Note: the PDK is modified. The flow below ran on IHP SG13G2 with a modified .lib file, in which the cells' delays, pin capacitances and power were randomly rescaled. The results are therefore not those of the original IHP SG13G2. The other PDK files (.lef, .gds, wire RC) are unchanged.

### src/rtl/vec_pkg.sv
// Shared fixed-point vector constants and the magnitude FSM state encoding.
// Combinational only; no handshake of its own.
package vec_pkg;
    localparam int VEC_W    = 24;
    localparam int VEC_FRAC = 12;
    localparam int VEC_INT  = VEC_W - 1 - VEC_FRAC;
    localparam logic [VEC_W-1:0] VEC_ONE = VEC_W'(1) << VEC_FRAC;

    typedef enum logic [1:0] {
        IDLE = 2'd0,
        SQ   = 2'd1,
        ITER = 2'd2,
        DONE = 2'd3
    } mag_state_t;
endpackage

### src/rtl/vec_magnitude_if.sv
// Input vector and output magnitude handshakes for vec_magnitude.
// Valid/ready on both sides; the master drives vectors and consumes results.
interface vec_magnitude_if
    import vec_pkg::*;
#(
    parameter int W = VEC_W
);
    logic                in_valid;
    logic                in_ready;
    logic signed [W-1:0] x;
    logic signed [W-1:0] y;
    logic signed [W-1:0] z;
    logic                out_valid;
    logic                out_ready;
    logic [W-1:0]        mag;

    modport master (
        output in_valid, x, y, z, out_ready,
        input  in_ready, out_valid, mag
    );

    modport slave (
        input  in_valid, x, y, z, out_ready,
        output in_ready, out_valid, mag
    );
endinterface

### src/rtl/isqrt_step.sv
// One restoring square-root step: consumes two radicand bits, yields one root bit.
// Purely combinational, no handshake.
module isqrt_step
    import vec_pkg::*;
#(
    parameter int W = VEC_W
) (
    input  logic [W-1:0] rem,
    input  logic [W-1:0] root,
    input  logic [1:0]   bits,
    output logic [W-1:0] rem_nxt,
    output logic [W-1:0] root_nxt
);
    logic [W+1:0] r;
    logic [W+1:0] t;
    logic         ge;

    assign r  = {rem, bits};
    assign t  = {root, 2'b01};
    assign ge = (r >= t);

    // Only the low W bits of the remainder are ever live before the final step.
    assign rem_nxt  = ge ? (r[W-1:0] - t[W-1:0]) : r[W-1:0];
    assign root_nxt = {root[W-2:0], ge};
endmodule

### src/rtl/vec_magnitude.sv
// floor(sqrt(x^2+y^2+z^2)) of a signed fixed-point 3-vector, one root bit per clock.
// W+2 cycles per vector; one vector in flight, result held in DONE until out_ready.
module vec_magnitude
    import vec_pkg::*;
#(
    parameter int W = VEC_W
) (
    input  logic     clk,
    input  logic     rst,
    vec_magnitude_if.slave bus
);
    localparam int CNT_W = $clog2(W);

    mag_state_t          state;
    mag_state_t          state_nxt;
    logic signed [W-1:0] xr;
    logic signed [W-1:0] yr;
    logic signed [W-1:0] zr;
    logic [2*W-1:0]      rad;
    logic [W-1:0]        rem;
    logic [W-1:0]        root;
    logic [W-1:0]        rem_nxt;
    logic [W-1:0]        root_nxt;
    logic [CNT_W-1:0]    cnt;
    logic [W-1:0]        mag_q;
    logic                out_valid_q;
    logic                accept;
    logic                last;

    logic signed [2*W-1:0] xe;
    logic signed [2*W-1:0] ye;
    logic signed [2*W-1:0] ze;
    logic [2*W-1:0]        sum_sq;

    // Sign-extending first lets -2^(W-1) square to +2^(2W-2) without an abs step.
    assign xe     = {{W{xr[W-1]}}, xr};
    assign ye     = {{W{yr[W-1]}}, yr};
    assign ze     = {{W{zr[W-1]}}, zr};
    assign sum_sq = $unsigned(xe * xe) + $unsigned(ye * ye) + $unsigned(ze * ze);

    assign bus.in_ready  = !rst && ((state == IDLE) || (state == DONE && bus.out_ready));
    assign bus.out_valid = out_valid_q;
    assign bus.mag       = mag_q;
    assign accept        = bus.in_valid && bus.in_ready;
    assign last          = (state == ITER) && (cnt == CNT_W'(W - 1));

    isqrt_step #(.W(W)) u_step (
        .rem      (rem),
        .root     (root),
        .bits     (rad[2*W-1 -: 2]),
        .rem_nxt  (rem_nxt),
        .root_nxt (root_nxt)
    );

    always_ff @(posedge clk) begin
        if (rst) state <= IDLE;
        else     state <= state_nxt;
    end

    always_comb begin
        state_nxt = state;
        case (state)
            IDLE: if (accept) state_nxt = SQ;
            SQ:   state_nxt = ITER;
            ITER: if (last) state_nxt = DONE;
            DONE: begin
                if (accept)             state_nxt = SQ;
                else if (bus.out_ready) state_nxt = IDLE;
            end
            default: state_nxt = IDLE;
        endcase
    end

    always_ff @(posedge clk) begin
        if (rst) begin
            xr          <= '0;
            yr          <= '0;
            zr          <= '0;
            rad         <= '0;
            rem         <= '0;
            root        <= '0;
            cnt         <= '0;
            mag_q       <= '0;
            out_valid_q <= 1'b0;
        end else begin
            if (accept) begin
                xr <= bus.x;
                yr <= bus.y;
                zr <= bus.z;
            end
            case (state)
                SQ: begin
                    rad  <= sum_sq;
                    rem  <= '0;
                    root <= '0;
                    cnt  <= '0;
                end
                ITER: begin
                    rem  <= rem_nxt;
                    root <= root_nxt;
                    rad  <= rad << 2;
                    cnt  <= cnt + CNT_W'(1);
                    if (last) begin
                        mag_q       <= root_nxt;
                        out_valid_q <= 1'b1;
                    end
                end
                DONE: if (bus.out_ready) out_valid_q <= 1'b0;
                default: ;
            endcase
        end
    end
endmodule

### src/flat_wrapper.sv
// flat-port wrapper written by rule: the top's interface ports become plain ports
module vec_magnitude_flat import vec_pkg::*;
#(
    parameter int W = VEC_W
)
  (clk, rst, bus_in_valid, bus_x, bus_y, bus_z, bus_out_ready, bus_in_ready, bus_out_valid, bus_mag);
  vec_magnitude_if #(.W(W)) bus_i ();
  input  logic clk;
  input  logic rst;
  input wire logic [$bits(bus_i.in_valid)-1:0] bus_in_valid;
  input wire logic [$bits(bus_i.x)-1:0] bus_x;
  input wire logic [$bits(bus_i.y)-1:0] bus_y;
  input wire logic [$bits(bus_i.z)-1:0] bus_z;
  input wire logic [$bits(bus_i.out_ready)-1:0] bus_out_ready;
  output wire logic [$bits(bus_i.in_ready)-1:0] bus_in_ready;
  output wire logic [$bits(bus_i.out_valid)-1:0] bus_out_valid;
  output wire logic [$bits(bus_i.mag)-1:0] bus_mag;
  assign bus_i.in_valid = bus_in_valid;
  assign bus_i.x = bus_x;
  assign bus_i.y = bus_y;
  assign bus_i.z = bus_z;
  assign bus_i.out_ready = bus_out_ready;
  assign bus_in_ready = bus_i.in_ready;
  assign bus_out_valid = bus_i.out_valid;
  assign bus_mag = bus_i.mag;
  vec_magnitude #(.W(W)) u_core (.clk(clk), .rst(rst), .bus(bus_i));
endmodule
### config.mk
export PLATFORM = ihp-sg13g2
export DESIGN_NAME = vec_magnitude_flat
export DESIGN_NICKNAME = d
export VERILOG_FILES = /design/src/rtl/vec_pkg.sv /design/src/rtl/vec_magnitude_if.sv /design/src/rtl/isqrt_step.sv /design/src/rtl/vec_magnitude.sv /design/src/flat_wrapper.sv
export SDC_FILE = /design/constraint.sdc
export NUM_CORES = 2
export LEC_CHECK = 0
export BUFFER_PORTS_ARGS = -buffer_cell sg13g2_buf_2
export CORE_ASPECT_RATIO = 2
export CORE_MARGIN = 20
export CORE_UTILIZATION = 71
export CTS_BUF_LIST = sg13g2_buf_16
export CTS_CLUSTER_DIAMETER = 40
export DETAILED_ROUTE_END_ITERATION = 10
export LIB_FILES = /design/modified/sg13g2_stdcell_typ_1p20V_25C.lib
export PLACE_DENSITY_LB_ADDON = 0.05
export SYNTH_ARGS = -nofsm -noshare
export SYNTH_HDL_FRONTEND = slang
export SYNTH_SLANG_ARGS = --single-unit
### constraint.sdc
create_clock -name clk -period 16.3 [get_ports clk]
set_clock_uncertainty 0.2 [all_clocks]
set_input_delay 0.815 -clock clk [delete_from_list [all_inputs] [get_ports clk]]
set_output_delay 0.815 -clock clk [all_outputs]
set_load 0.05 [all_outputs]
### ihp-sg13g2_excerpts/config.mk
# From ihp-sg13g2/config.mk (excerpt)
# A value set with ?= is a default, which the design's own settings replace.
export DONT_USE_CELLS += \
sg13g2_lgcp_1 \
sg13g2_sighold \
sg13g2_slgcp_1 \
sg13g2_dfrbp_2
export MIN_ROUTING_LAYER    ?= Metal2
export MAX_ROUTING_LAYER    ?= Metal5
### ihp-sg13g2_excerpts/tech.lef
# From ihp-sg13g2/lef/sg13g2_tech.lef (excerpt)
LAYER Metal2
  TYPE ROUTING ;
  DIRECTION VERTICAL ;
  PITCH 0.48 ;
  WIDTH 0.20 ;
END Metal2
LAYER Metal3
  TYPE ROUTING ;
  DIRECTION HORIZONTAL ;
  PITCH 0.42 ;
  WIDTH 0.20 ;
END Metal3
LAYER Metal4
  TYPE ROUTING ;
  DIRECTION VERTICAL ;
  PITCH 0.48 ;
  WIDTH 0.20 ;
END Metal4
LAYER Metal5
  TYPE ROUTING ;
  DIRECTION HORIZONTAL ;
  PITCH 0.42 ;
  WIDTH 0.20 ;
END Metal5
# From ihp-sg13g2/lef/sg13g2_stdcell.lef (excerpt)
SITE CoreSite
  CLASS CORE ;
  SIZE 0.48 BY 3.78 ;
END CoreSite
### ihp-sg13g2_excerpts/setRC.tcl
# From ihp-sg13g2/setRC.tcl (excerpt)
# Resistance in kohm and capacitance in pF, per um of wire. Final timing uses extracted values instead.
set_layer_rc -layer Metal2 -resistance 2.53519E-03 -capacitance 1.69121E-04
set_layer_rc -layer Metal3 -resistance 1.54329E-03 -capacitance 1.82832E-04
set_layer_rc -layer Metal4 -resistance 6.31424E-04 -capacitance 1.66454E-04
set_layer_rc -layer Metal5 -resistance 6.84051E-04 -capacitance 8.57431E-05
set_wire_rc -signal -resistance 2.07259E-03 -capacitance 1.73072E-04
set_wire_rc -clock -resistance 2.48603E-03 -capacitance 1.44812E-04
### ihp-sg13g2_excerpts/modified/cells.lib
/* modified .lib (not the original values) */
/* Excerpt of the modified library that the flow read. It holds, for a selection of cell families,
   the type with the most total area after synthesis. It also covers part of the worst setup path
   after layout. Some of that path's arcs have their delay table, with only the index points near
   the path's slews and loads. The other tables are samples, cut to their first index points. Other
   cells, attributes and tables are omitted. */
/* /design/modified/sg13g2_stdcell_typ_1p20V_25C.lib (modified) */
library (sg13g2_stdcell_typ_1p20V_25C) {
  delay_model : table_lookup;
  capacitive_load_unit (1,pf);
  leakage_power_unit : "1pW";
  time_unit : "1ns";
  voltage_unit : "1V";
  input_threshold_pct_fall : 50;
  input_threshold_pct_rise : 50;
  nom_voltage : 1.2;
  output_threshold_pct_fall : 50;
  output_threshold_pct_rise : 50;
  slew_lower_threshold_pct_fall : 20;
  slew_lower_threshold_pct_rise : 20;
  slew_upper_threshold_pct_fall : 80;
  slew_upper_threshold_pct_rise : 80;
  power_lut_template (POWER_7x7ds1) {
    variable_1 : input_transition_time;
    variable_2 : total_output_net_capacitance;
  }
  lu_table_template (TIMING_DELAY_7x7ds1) {
    variable_1 : input_net_transition;
    variable_2 : total_output_net_capacitance;
  }
  cell (sg13g2_a21oi_1) {
    area : 9.072;
    cell_leakage_power : 87.0025;
    pin (Y) {
      direction : "output";
      function : "!((A1*A2)+B1)";
    }
    pin (A1) {
      direction : "input";
      capacitance : 0.00277281;
    }
    pin (A2) {
      direction : "input";
      capacitance : 0.00280553;
    }
    pin (B1) {
      direction : "input";
      capacitance : 0.00264803;
    }
  }
  cell (sg13g2_a21oi_2) {
    area : 14.5152;
    pin (Y) {
      direction : "output";
      function : "!((A1*A2)+B1)";
      timing () {
        related_pin : "A1";
        timing_sense : negative_unate;
        timing_type : combinational;
        cell_fall (TIMING_DELAY_7x7ds1) {
          index_1 ("0.0966, 0.174, 0.3294");
          index_2 ("0.001, 0.0468");
          values ( \
            "0.074557, 0.205522", \
            "0.0943784, 0.248612", \
            "0.121619, 0.316914" \
          );
        }
      }
    }
    pin (A1) {
      direction : "input";
      capacitance : 0.005348;
    }
    pin (A2) {
      direction : "input";
      capacitance : 0.00559386;
    }
    pin (B1) {
      direction : "input";
      capacitance : 0.0051889;
    }
  }
  cell (sg13g2_and2_1) {
    area : 9.072;
    cell_leakage_power : 110.088;
    pin (X) {
      direction : "output";
      function : "(A*B)";
      timing () {
        related_pin : "B";
        timing_sense : positive_unate;
        timing_type : combinational;
        cell_rise (TIMING_DELAY_7x7ds1) {
          index_1 ("0.0186, 0.0966, 0.174");
          index_2 ("0.039, 0.0648, 0.108");
          values ( \
            "0.159468, 0.221774, 0.325861", \
            "0.187102, 0.249433, 0.353654", \
            "0.206532, 0.268977, 0.373046" \
          );
        }
      }
    }
    pin (A) {
      direction : "input";
      capacitance : 0.00292394;
    }
    pin (B) {
      direction : "input";
      capacitance : 0.00291654;
    }
  }
  cell (sg13g2_buf_1) {
    area : 7.2576;
    cell_leakage_power : 77.2219;
    pin (X) {
      direction : "output";
      function : "A";
      timing () {
        related_pin : "A";
        timing_sense : positive_unate;
        timing_type : combinational;
        cell_rise (TIMING_DELAY_7x7ds1) {
          index_1 ("0.0186, 0.0966, 0.174, 0.3294");
          index_2 ("0.001, 0.0234, 0.039, 0.0648");
          values ( \
            "0.0611321, 0.141837, 0.195436, 0.283907", \
            "0.102058, 0.18355, 0.237236, 0.325569", \
            "0.127659, 0.210058, 0.263642, 0.352123", \
            "0.163477, 0.249326, 0.302809, 0.39089" \
          );
        }
      }
    }
    pin (A) {
      direction : "input";
      capacitance : 0.00239919;
    }
  }
  cell (sg13g2_dfrbpq_1) {
    area : 48.9888;
    cell_leakage_power : 439.044;
    pin (Q) {
      direction : "output";
      function : "IQ";
      timing () {
        related_pin : "CLK";
        timing_sense : non_unate;
        timing_type : rising_edge;
        cell_rise (TIMING_DELAY_7x7ds1) {
          index_1 ("0.0186, 0.0966, 0.174");
          index_2 ("0.0234, 0.039");
          values ( \
            "0.272514, 0.325793", \
            "0.319433, 0.372855", \
            "0.350857, 0.404265" \
          );
        }
      }
    }
    pin (CLK) {
      direction : "input";
      capacitance : 0.00326822;
    }
    pin (D) {
      direction : "input";
      capacitance : 0.00167515;
    }
    pin (RESET_B) {
      direction : "input";
      capacitance : 0.00600226;
    }
    ff (IQ,IQN) {
      clear : "RESET_B'";
      clocked_on : "CLK";
      next_state : "D";
    }
  }
  cell (sg13g2_inv_1) {
    area : 5.4432;
    cell_leakage_power : 40.322;
    pin (Y) {
      direction : "output";
      function : "!(A)";
      timing () {
        related_pin : "A";
        timing_sense : negative_unate;
        timing_type : combinational;
        cell_rise (TIMING_DELAY_7x7ds1) {
          index_1 ("0.0186, 0.0966");
          index_2 ("0.001, 0.0234, 0.039");
          values ( \
            "0.0168631, 0.0696155, 0.105072", \
            "0.0326634, 0.104451, 0.14132" \
          );
        }
      }
    }
    pin (A) {
      direction : "input";
      capacitance : 0.00246601;
    }
  }
  cell (sg13g2_mux2_1) {
    area : 18.144;
    cell_leakage_power : 118.243;
    pin (X) {
      direction : "output";
      function : "(!S*A0)+(S*A1)";
      timing () {
        related_pin : "A0";
        timing_sense : positive_unate;
        timing_type : combinational;
        cell_rise (TIMING_DELAY_7x7ds1) {
          index_1 ("0.0186, 0.0966");
          index_2 ("0.001, 0.0234");
          values ( \
            "0.110423, 0.209128", \
            "0.16006, 0.25923" \
          );
        }
      }
    }
    pin (A0) {
      direction : "input";
      capacitance : 0.00344788;
    }
    pin (A1) {
      direction : "input";
      capacitance : 0.00357692;
    }
    pin (S) {
      direction : "input";
      capacitance : 0.00626238;
    }
  }
  cell (sg13g2_nand2_1) {
    area : 7.2576;
    cell_leakage_power : 73.9335;
    pin (Y) {
      direction : "output";
      function : "!(A*B)";
      timing () {
        related_pin : "A";
        timing_sense : negative_unate;
        timing_type : combinational;
        cell_fall (TIMING_DELAY_7x7ds1) {
          index_1 ("0.0186, 0.0966");
          index_2 ("0.001, 0.0234");
          values ( \
            "0.0307523, 0.126625", \
            "0.0539898, 0.168911" \
          );
        }
      }
      internal_power () {
        related_pin : "B";
        rise_power (POWER_7x7ds1) {
          index_1 ("0.0186, 0.0966, 0.174");
          index_2 ("0.001, 0.0234");
          values ( \
            "0.00163043, 0.00175375", \
            "0.00150292, 0.00163996", \
            "0.00160016, 0.00158842" \
          );
        }
      }
    }
    pin (A) {
      direction : "input";
      capacitance : 0.00239532;
    }
    pin (B) {
      direction : "input";
      capacitance : 0.00247184;
    }
  }
  cell (sg13g2_nor2_1) {
    area : 7.2576;
    cell_leakage_power : 77.9481;
    pin (Y) {
      direction : "output";
      function : "!(A+B)";
    }
    pin (A) {
      direction : "input";
      capacitance : 0.00383126;
    }
    pin (B) {
      direction : "input";
      capacitance : 0.00367802;
    }
  }
  cell (sg13g2_nor3_1) {
    area : 9.072;
    pin (Y) {
      direction : "output";
      function : "!(A+B+C)";
      timing () {
        related_pin : "A";
        timing_sense : negative_unate;
        timing_type : combinational;
        cell_fall (TIMING_DELAY_7x7ds1) {
          index_1 ("0.0966, 0.174");
          index_2 ("0.001, 0.0234, 0.039");
          values ( \
            "0.0595958, 0.12693, 0.163096", \
            "0.0782564, 0.163403, 0.205387" \
          );
        }
      }
    }
    pin (A) {
      direction : "input";
      capacitance : 0.00379383;
    }
    pin (B) {
      direction : "input";
      capacitance : 0.00380805;
    }
    pin (C) {
      direction : "input";
      capacitance : 0.00365244;
    }
  }
  cell (sg13g2_o21ai_1) {
    area : 9.072;
    cell_leakage_power : 74.7176;
    pin (Y) {
      direction : "output";
      function : "!((A1+A2)*B1)";
      timing () {
        related_pin : "A2";
        timing_sense : negative_unate;
        timing_type : combinational;
        cell_rise (TIMING_DELAY_7x7ds1) {
          index_1 ("0.0186, 0.0966");
          index_2 ("0.001, 0.0234");
          values ( \
            "0.0438629, 0.162273", \
            "0.065923, 0.188994" \
          );
        }
      }
      internal_power () {
        related_pin : "B1";
        rise_power (POWER_7x7ds1) {
          index_1 ("0.0186, 0.0966");
          index_2 ("0.001, 0.0234");
          values ( \
            "0.00134639, 0.00175468", \
            "0.00122446, 0.00156704" \
          );
        }
      }
    }
    pin (A1) {
      direction : "input";
      capacitance : 0.00411329;
    }
    pin (A2) {
      direction : "input";
      capacitance : 0.00407553;
    }
    pin (B1) {
      direction : "input";
      capacitance : 0.00391575;
    }
  }
  cell (sg13g2_or2_1) {
    area : 9.072;
    cell_leakage_power : 116.044;
    pin (X) {
      direction : "output";
      function : "(A+B)";
      timing () {
        related_pin : "A";
        timing_sense : positive_unate;
        timing_type : combinational;
        cell_rise (TIMING_DELAY_7x7ds1) {
          index_1 ("0.0186, 0.0966, 0.174");
          index_2 ("0.001, 0.0234, 0.039");
          values ( \
            "0.0648217, 0.140692, 0.19064", \
            "0.10756, 0.184032, 0.234041", \
            "0.135122, 0.212594, 0.262555" \
          );
        }
      }
    }
    pin (A) {
      direction : "input";
      capacitance : 0.00293781;
    }
    pin (B) {
      direction : "input";
      capacitance : 0.00273357;
    }
  }
  cell (sg13g2_tiehi) {
    area : 7.2576;
    cell_leakage_power : 32.517;
    pin (L_HI) {
      direction : "output";
      function : "1";
    }
  }
  cell (sg13g2_xnor2_1) {
    area : 14.5152;
    cell_leakage_power : 122.703;
    pin (Y) {
      direction : "output";
      function : "!(A^B)";
      internal_power () {
        related_pin : "B";
        rise_power (POWER_7x7ds1) {
          index_1 ("0.0186, 0.0966, 0.174");
          index_2 ("0.001, 0.0234");
          values ( \
            "0.00493189, 0.00491139", \
            "0.00472283, 0.00482057", \
            "0.00472629, 0.00482922" \
          );
        }
      }
    }
    pin (A) {
      direction : "input";
      capacitance : 0.00719589;
    }
    pin (B) {
      direction : "input";
      capacitance : 0.00651304;
    }
  }
  cell (sg13g2_xor2_1) {
    area : 14.5152;
    pin (X) {
      direction : "output";
      function : "(A^B)";
      timing () {
        related_pin : "A";
        timing_sense : non_unate;
        timing_type : combinational;
        cell_fall (TIMING_DELAY_7x7ds1) {
          index_1 ("0.6408, 1.263");
          index_2 ("0.0234, 0.039");
          values ( \
            "0.266126, 0.336638", \
            "0.361424, 0.45297" \
          );
        }
      }
    }
    pin (A) {
      direction : "input";
      capacitance : 0.00735395;
    }
    pin (B) {
      direction : "input";
      capacitance : 0.00657358;
    }
  }
}
Results with the modified .lib:
# ---- The excerpt's cells in the synthesized netlist
# cell_type count area_um2
set synth_cells_by_type {}
lappend synth_cells_by_type {xnor2_1 2649 38450.8}
lappend synth_cells_by_type {o21ai_1 1738 15767.1}
lappend synth_cells_by_type {nand2_1 2167 15727.2}
lappend synth_cells_by_type {xor2_1 1023 14849.0}
lappend synth_cells_by_type {a21oi_1 1307 11857.1}
lappend synth_cells_by_type {nor2_1 1509 10951.7}
lappend synth_cells_by_type {buf_1 1390 10088.1}
lappend synth_cells_by_type {dfrbpq_1 200 9797.8}
lappend synth_cells_by_type {and2_1 373 3383.9}
lappend synth_cells_by_type {mux2_1 184 3338.5}
lappend synth_cells_by_type {nor3_1 317 2875.8}
lappend synth_cells_by_type {inv_1 420 2286.1}
lappend synth_cells_by_type {or2_1 248 2249.9}
lappend synth_cells_by_type {a21oi_2 16 232.2}
lappend synth_cells_by_type {tiehi 1 7.3}
lappend synth_cells_by_type {{types not in the excerpt (24)} 3119 36880.3}
lappend synth_cells_by_type {{all cells} 16661 178742.7}

# ---- Worst setup path after layout, arc by arc
# Extracted parasitics: loads include the wires, and delays are computed at the effective capacitance, not at the whole load.
dict set report layout_launch {
  path_type {register to register}
  launch_clock_arrival_ns 0.3873
}
# cell_type pins edges wire_delay_in_ns in_slew_ns fanout load_pF cell_delay_ns
set layout_path_arcs {}
lappend layout_path_arcs {dfrbpq_1 {CLK -> Q} {rise -> rise} 0.0000 0.0354 6 0.0252 0.2888}
lappend layout_path_arcs {buf_1 {A -> X} {rise -> rise} 0.0001 0.1331 6 0.0267 0.2071}
lappend layout_path_arcs {buf_1 {A -> X} {rise -> rise} 0.0005 0.1417 5 0.0206 0.1887}
lappend layout_path_arcs {buf_1 {A -> X} {rise -> rise} 0.0003 0.1139 7 0.0312 0.2162}
lappend layout_path_arcs {buf_1 {A -> X} {rise -> rise} 0.0004 0.1639 4 0.0148 0.1751}
lappend layout_path_arcs {buf_1 {A -> X} {rise -> rise} 0.0001 0.0872 6 0.0308 0.2036}
lappend layout_path_arcs {and2_1 {B -> X} {rise -> rise} 0.0006 0.1616 6 0.0677 0.2715}
lappend layout_path_arcs {a221oi_1 {A1 -> Y} {rise -> fall} 0.0026 0.2432 1 0.0069 0.1900}
lappend layout_path_arcs {nor4_1 {C -> Y} {fall -> rise} 0.0001 0.1501 6 0.0460 0.6798}
lappend layout_path_arcs {xor2_1 {A -> X} {rise -> fall} 0.0012 0.8054 5 0.0382 0.3627}
lappend layout_path_arcs {a21oi_1 {B1 -> Y} {fall -> rise} 0.0001 0.2606 2 0.0095 0.1973}
lappend layout_path_arcs {nor3_1 {A -> Y} {rise -> fall} 0.0001 0.1592 1 0.0033 0.0830}
lappend layout_path_arcs {{[... 25 more ...]} - - - - - - -}
lappend layout_path_arcs {a21oi_2 {A1 -> Y} {rise -> fall} 0.0003 0.1650 1 0.0074 0.1132}
lappend layout_path_arcs {o21ai_1 {A1 -> Y} {fall -> rise} 0.0001 0.0754 4 0.0219 0.1774}
lappend layout_path_arcs {a221oi_1 {C1 -> Y} {rise -> fall} 0.0002 0.1823 1 0.0085 0.1134}
lappend layout_path_arcs {nor3_2 {A -> Y} {fall -> rise} 0.0000 0.1354 2 0.0111 0.1501}
lappend layout_path_arcs {a21oi_2 {A2 -> Y} {rise -> fall} 0.0001 0.1101 1 0.0060 0.0979}
lappend layout_path_arcs {o21ai_1 {A1 -> Y} {fall -> rise} 0.0001 0.0693 2 0.0151 0.1393}
lappend layout_path_arcs {a21oi_2 {A1 -> Y} {rise -> fall} 0.0002 0.1345 2 0.0094 0.1104}
lappend layout_path_arcs {o21ai_1 {A2 -> Y} {fall -> rise} 0.0001 0.0751 1 0.0056 0.0851}
lappend layout_path_arcs {nand2_1 {A -> Y} {rise -> fall} 0.0000 0.0720 1 0.0106 0.0933}
lappend layout_path_arcs {xnor2_1 {B -> Y} {fall -> rise} 0.0001 0.0789 1 0.0083 0.0878}
lappend layout_path_arcs {nand2_1 {B -> Y} {rise -> fall} 0.0001 0.0781 1 0.0041 0.0694}
lappend layout_path_arcs {a21oi_1 {A1 -> Y} {fall -> rise} 0.0000 0.1004 1 0.0040 0.1080}
dict set report layout_path_end {
  arrival_ns 10.1070
  t_required_ns 16.3093
  path_slack_ns 6.2023
}

Results with the modified .lib:
==> impl_metrics.yaml <==
clocking:
  cts_resized: 0
  cts_max_path_buffers: 3
  htreeDepth: 5
  clock_sinks: 200
  numCtsBuffers: 41
  cts_tree: "built"
  clkLatencyLatePin_ns: 0.39
  clk_pin_slew_ns: 0.04
  cts_setup_buffers: 0
  cts-root-buf: "buf_16"
  ctsHoldBuffers: 0
timing:
  finalCritPeriodShare: 0.619
  hold_viol: 0
  min_period_ns: 10.10
  worst_pin_slew_ns: 1.26
  drv_fanout: 0
  relSlewSlack: 0.499
  setup-tns-final_ns: 0
  maxSlewViolCount: 0
  setup_violations: 0
  fmax_mhz: 99.0
  rsz0062_at_grt: "false"
logic_synthesis:
  ys.flop_type: "dfrbpq_1"
  syn_area_per_cell_um2: 10.7
  seq_area_frac_synth: 0.0548
  synthesis.area_mm2: 0.179
  synthTopCellsByCount: "xnor2_1, nand2_1, o21ai_1"
  ys_types: 39
  synth_area_leaders: "xnor2_1, o21ai_1, nand2_1"
  syn_inst: 16661
  ys_ff_latch: 200
  synthMostInstantiatedCell: "xnor2_1"
  synth_area_leader_cell: "xnor2_1"
  yosysTopAreaCellShare: 0.215
  yosysWarnings: 1
global_routing:
  grt_pass1_wl_mm: 744
  overflow: 0
  use_metal3: 0.214
  grt_pass1_vias: 96010
  use_metal4: 0.140
  grt_usage: 0.218
  metal2_usage: 0.563
  antenna_found_initial: 0
  grt_max_degree: 9
  top_usage_layer: "Metal2"
floorplanning:
  taps: 0
  floorplan.rows: 187
  pin_count: 102
  fp.coreArea_mm2: 0.250
  start_util: 0.714
  die_w_um: 395
  die_h_um: 750
  dieArea_mm2: 0.296
cells_and_area:
  fin_nets: 16018
  antennaDiodeCount: 0
  final_area_mm2: 0.171
  layout-drive-gt1-share: 0.0118
  area_growth_pct: -4.57
placed_design:
  port_buffers: 101
  globalplace.congestion: 0.677
  dpl.hpwl_mm: 451
  dpl_cell_area_mm2: 0.169
job:
  maxCapViolCount: 0
route:
  ant_nets: 0
  drt_iter0_drc: 13069
  via_per_inst: 7.28
  vias: 116222
  routed_wl_mm: 519
  drc: 0
  firstDrtPassIters: 7
  wl_per_cell_um: 32.5
critical_path:
  start_kind: "flop"
  critical_path.max_stage_delay_ns: 0.72
  arrival_ns: 10.11
  crit_required_ns: 16.31
  crit_type: "reg -> reg"
  crit_fanout: 8
  path_common_cell: "o21ai_1"
  cpMaxStageDelayCell: "a221oi_1"
  crit_path_end_kind: "flop"
min_path:
  hold_path.class: "reg -> reg"
pwr:
  pwr_density_cell_mw_per_mm2: 46.0
  power.total_mw: 7.85
  p_leak_nw: 3480
  ir_drop_uv: 12700
run_status:
  status: "complete, no violations"
==> report_power, final <==
part,internal (mW),switching (mW)
Sequential,0.569,0.0516
Combinational,1.94,4.69
Clock,0.363,0.229
==> sequential cells by signal, indices dropped and copies added (netlist names) <==
register,cells
u_core.root,24
u_core.state,2
u_core.xr,24
u_core.rad,48
u_core.bus.mag,24
u_core.cnt,5
u_core.bus.out_valid,1
u_core.zr,24
u_core.rem,24
u_core.yr,24
==> worst paths after layout <==
check,startpoint,endpoint,slack [ns],depth (start not counted)
setup / recovery,u_core.zr[5],u_core.rad[46],6.20,48
hold / removal,u_core.zr[13],u_core.zr[13],0.14,2
setup reg to reg,u_core.zr[5],u_core.rad[46],6.20,48
hold reg to reg,u_core.zr[13],u_core.zr[13],0.14,2
==> cells in the final DEF (no fill, tap or decap), types with 101 or more instances in the layout <==
cell type / synthesis / layout
a21o_1: 487 / 487
a21oi_1: 1307 / 1307
a221oi_1: 192 / 192
a22oi_1: 364 / 364
and2_1: 373 / 373
buf_1: 1390 / 974
buf_2: 347 / 101
dfrbpq_1: 200 / 200
inv_1: 420 / 444
mux2_1: 184 / 184
nand2_1: 2167 / 2167
nand2b_1: 329 / 329
nand3_1: 313 / 313
nand4_1: 161 / 161
nor2_1: 1509 / 1509
nor2b_1: 290 / 290
nor3_1: 317 / 317
o21ai_1: 1738 / 1738
or2_1: 248 / 248
tiehi: 1 / 200
xnor2_1: 2649 / 2649
xor2_1: 1023 / 1023
==> cells by family after synthesis <==
| group | share of synthesized area |
|---|---|
| buffers and inverters | 0.123 |
| multiplexers | 0.0188 |
| AND/OR/NAND/NOR | 0.277 |
| other | 0.0000406 |
| XOR/XNOR | 0.298 |
| flip-flops | 0.0548 |
| AO/OA/AOI/OAI | 0.228 |
==> layout make-up <==
cell class,instances,area [µm²]
Clock inverter,24,131
Timing Repair Buffer,1075,7990
Multi-Input combinational cell,13999,147000
Clock buffer,41,1860
Inverter,425,2320
Fill cell,14221,79800
Tie cell,200,1450
Sequential cell,200,9800
==> stage by stage <==
stage	util	setup slack (ns)	std cells	hold slack (ns)
detailed placement	0.673	6.61	15899	0.127
floorplan	-	9.05	16860	0.108
finish	0.681	6.20	15964	0.145
CTS	0.681	6.55	15964	0.139
global placement	0.673	6.70	15899	0.121
global route	0.681	5.56	15964	0.160
==> worst max-delay path, delay by kind of cell, from the launching register on <==
family | cells | cell delay, ns
AND/OR/NAND/NOR | 13 | 2.69
AO/OA/AOI/OAI | 26 | 4.68
buffers and inverters | 5 | 1.00
multiplexers | 1 | 0.25
XOR/XNOR | 3 | 0.80
flip-flops | 1 | 0.29
==> per-layer routing <==
layer	wire, µm	vias to the layer above
Metal2	233000	52365
Metal5	994	-
Metal1	-	52869
Metal3	149000	10770
Metal4	136000	218
(Power assumes the default switching activity.)
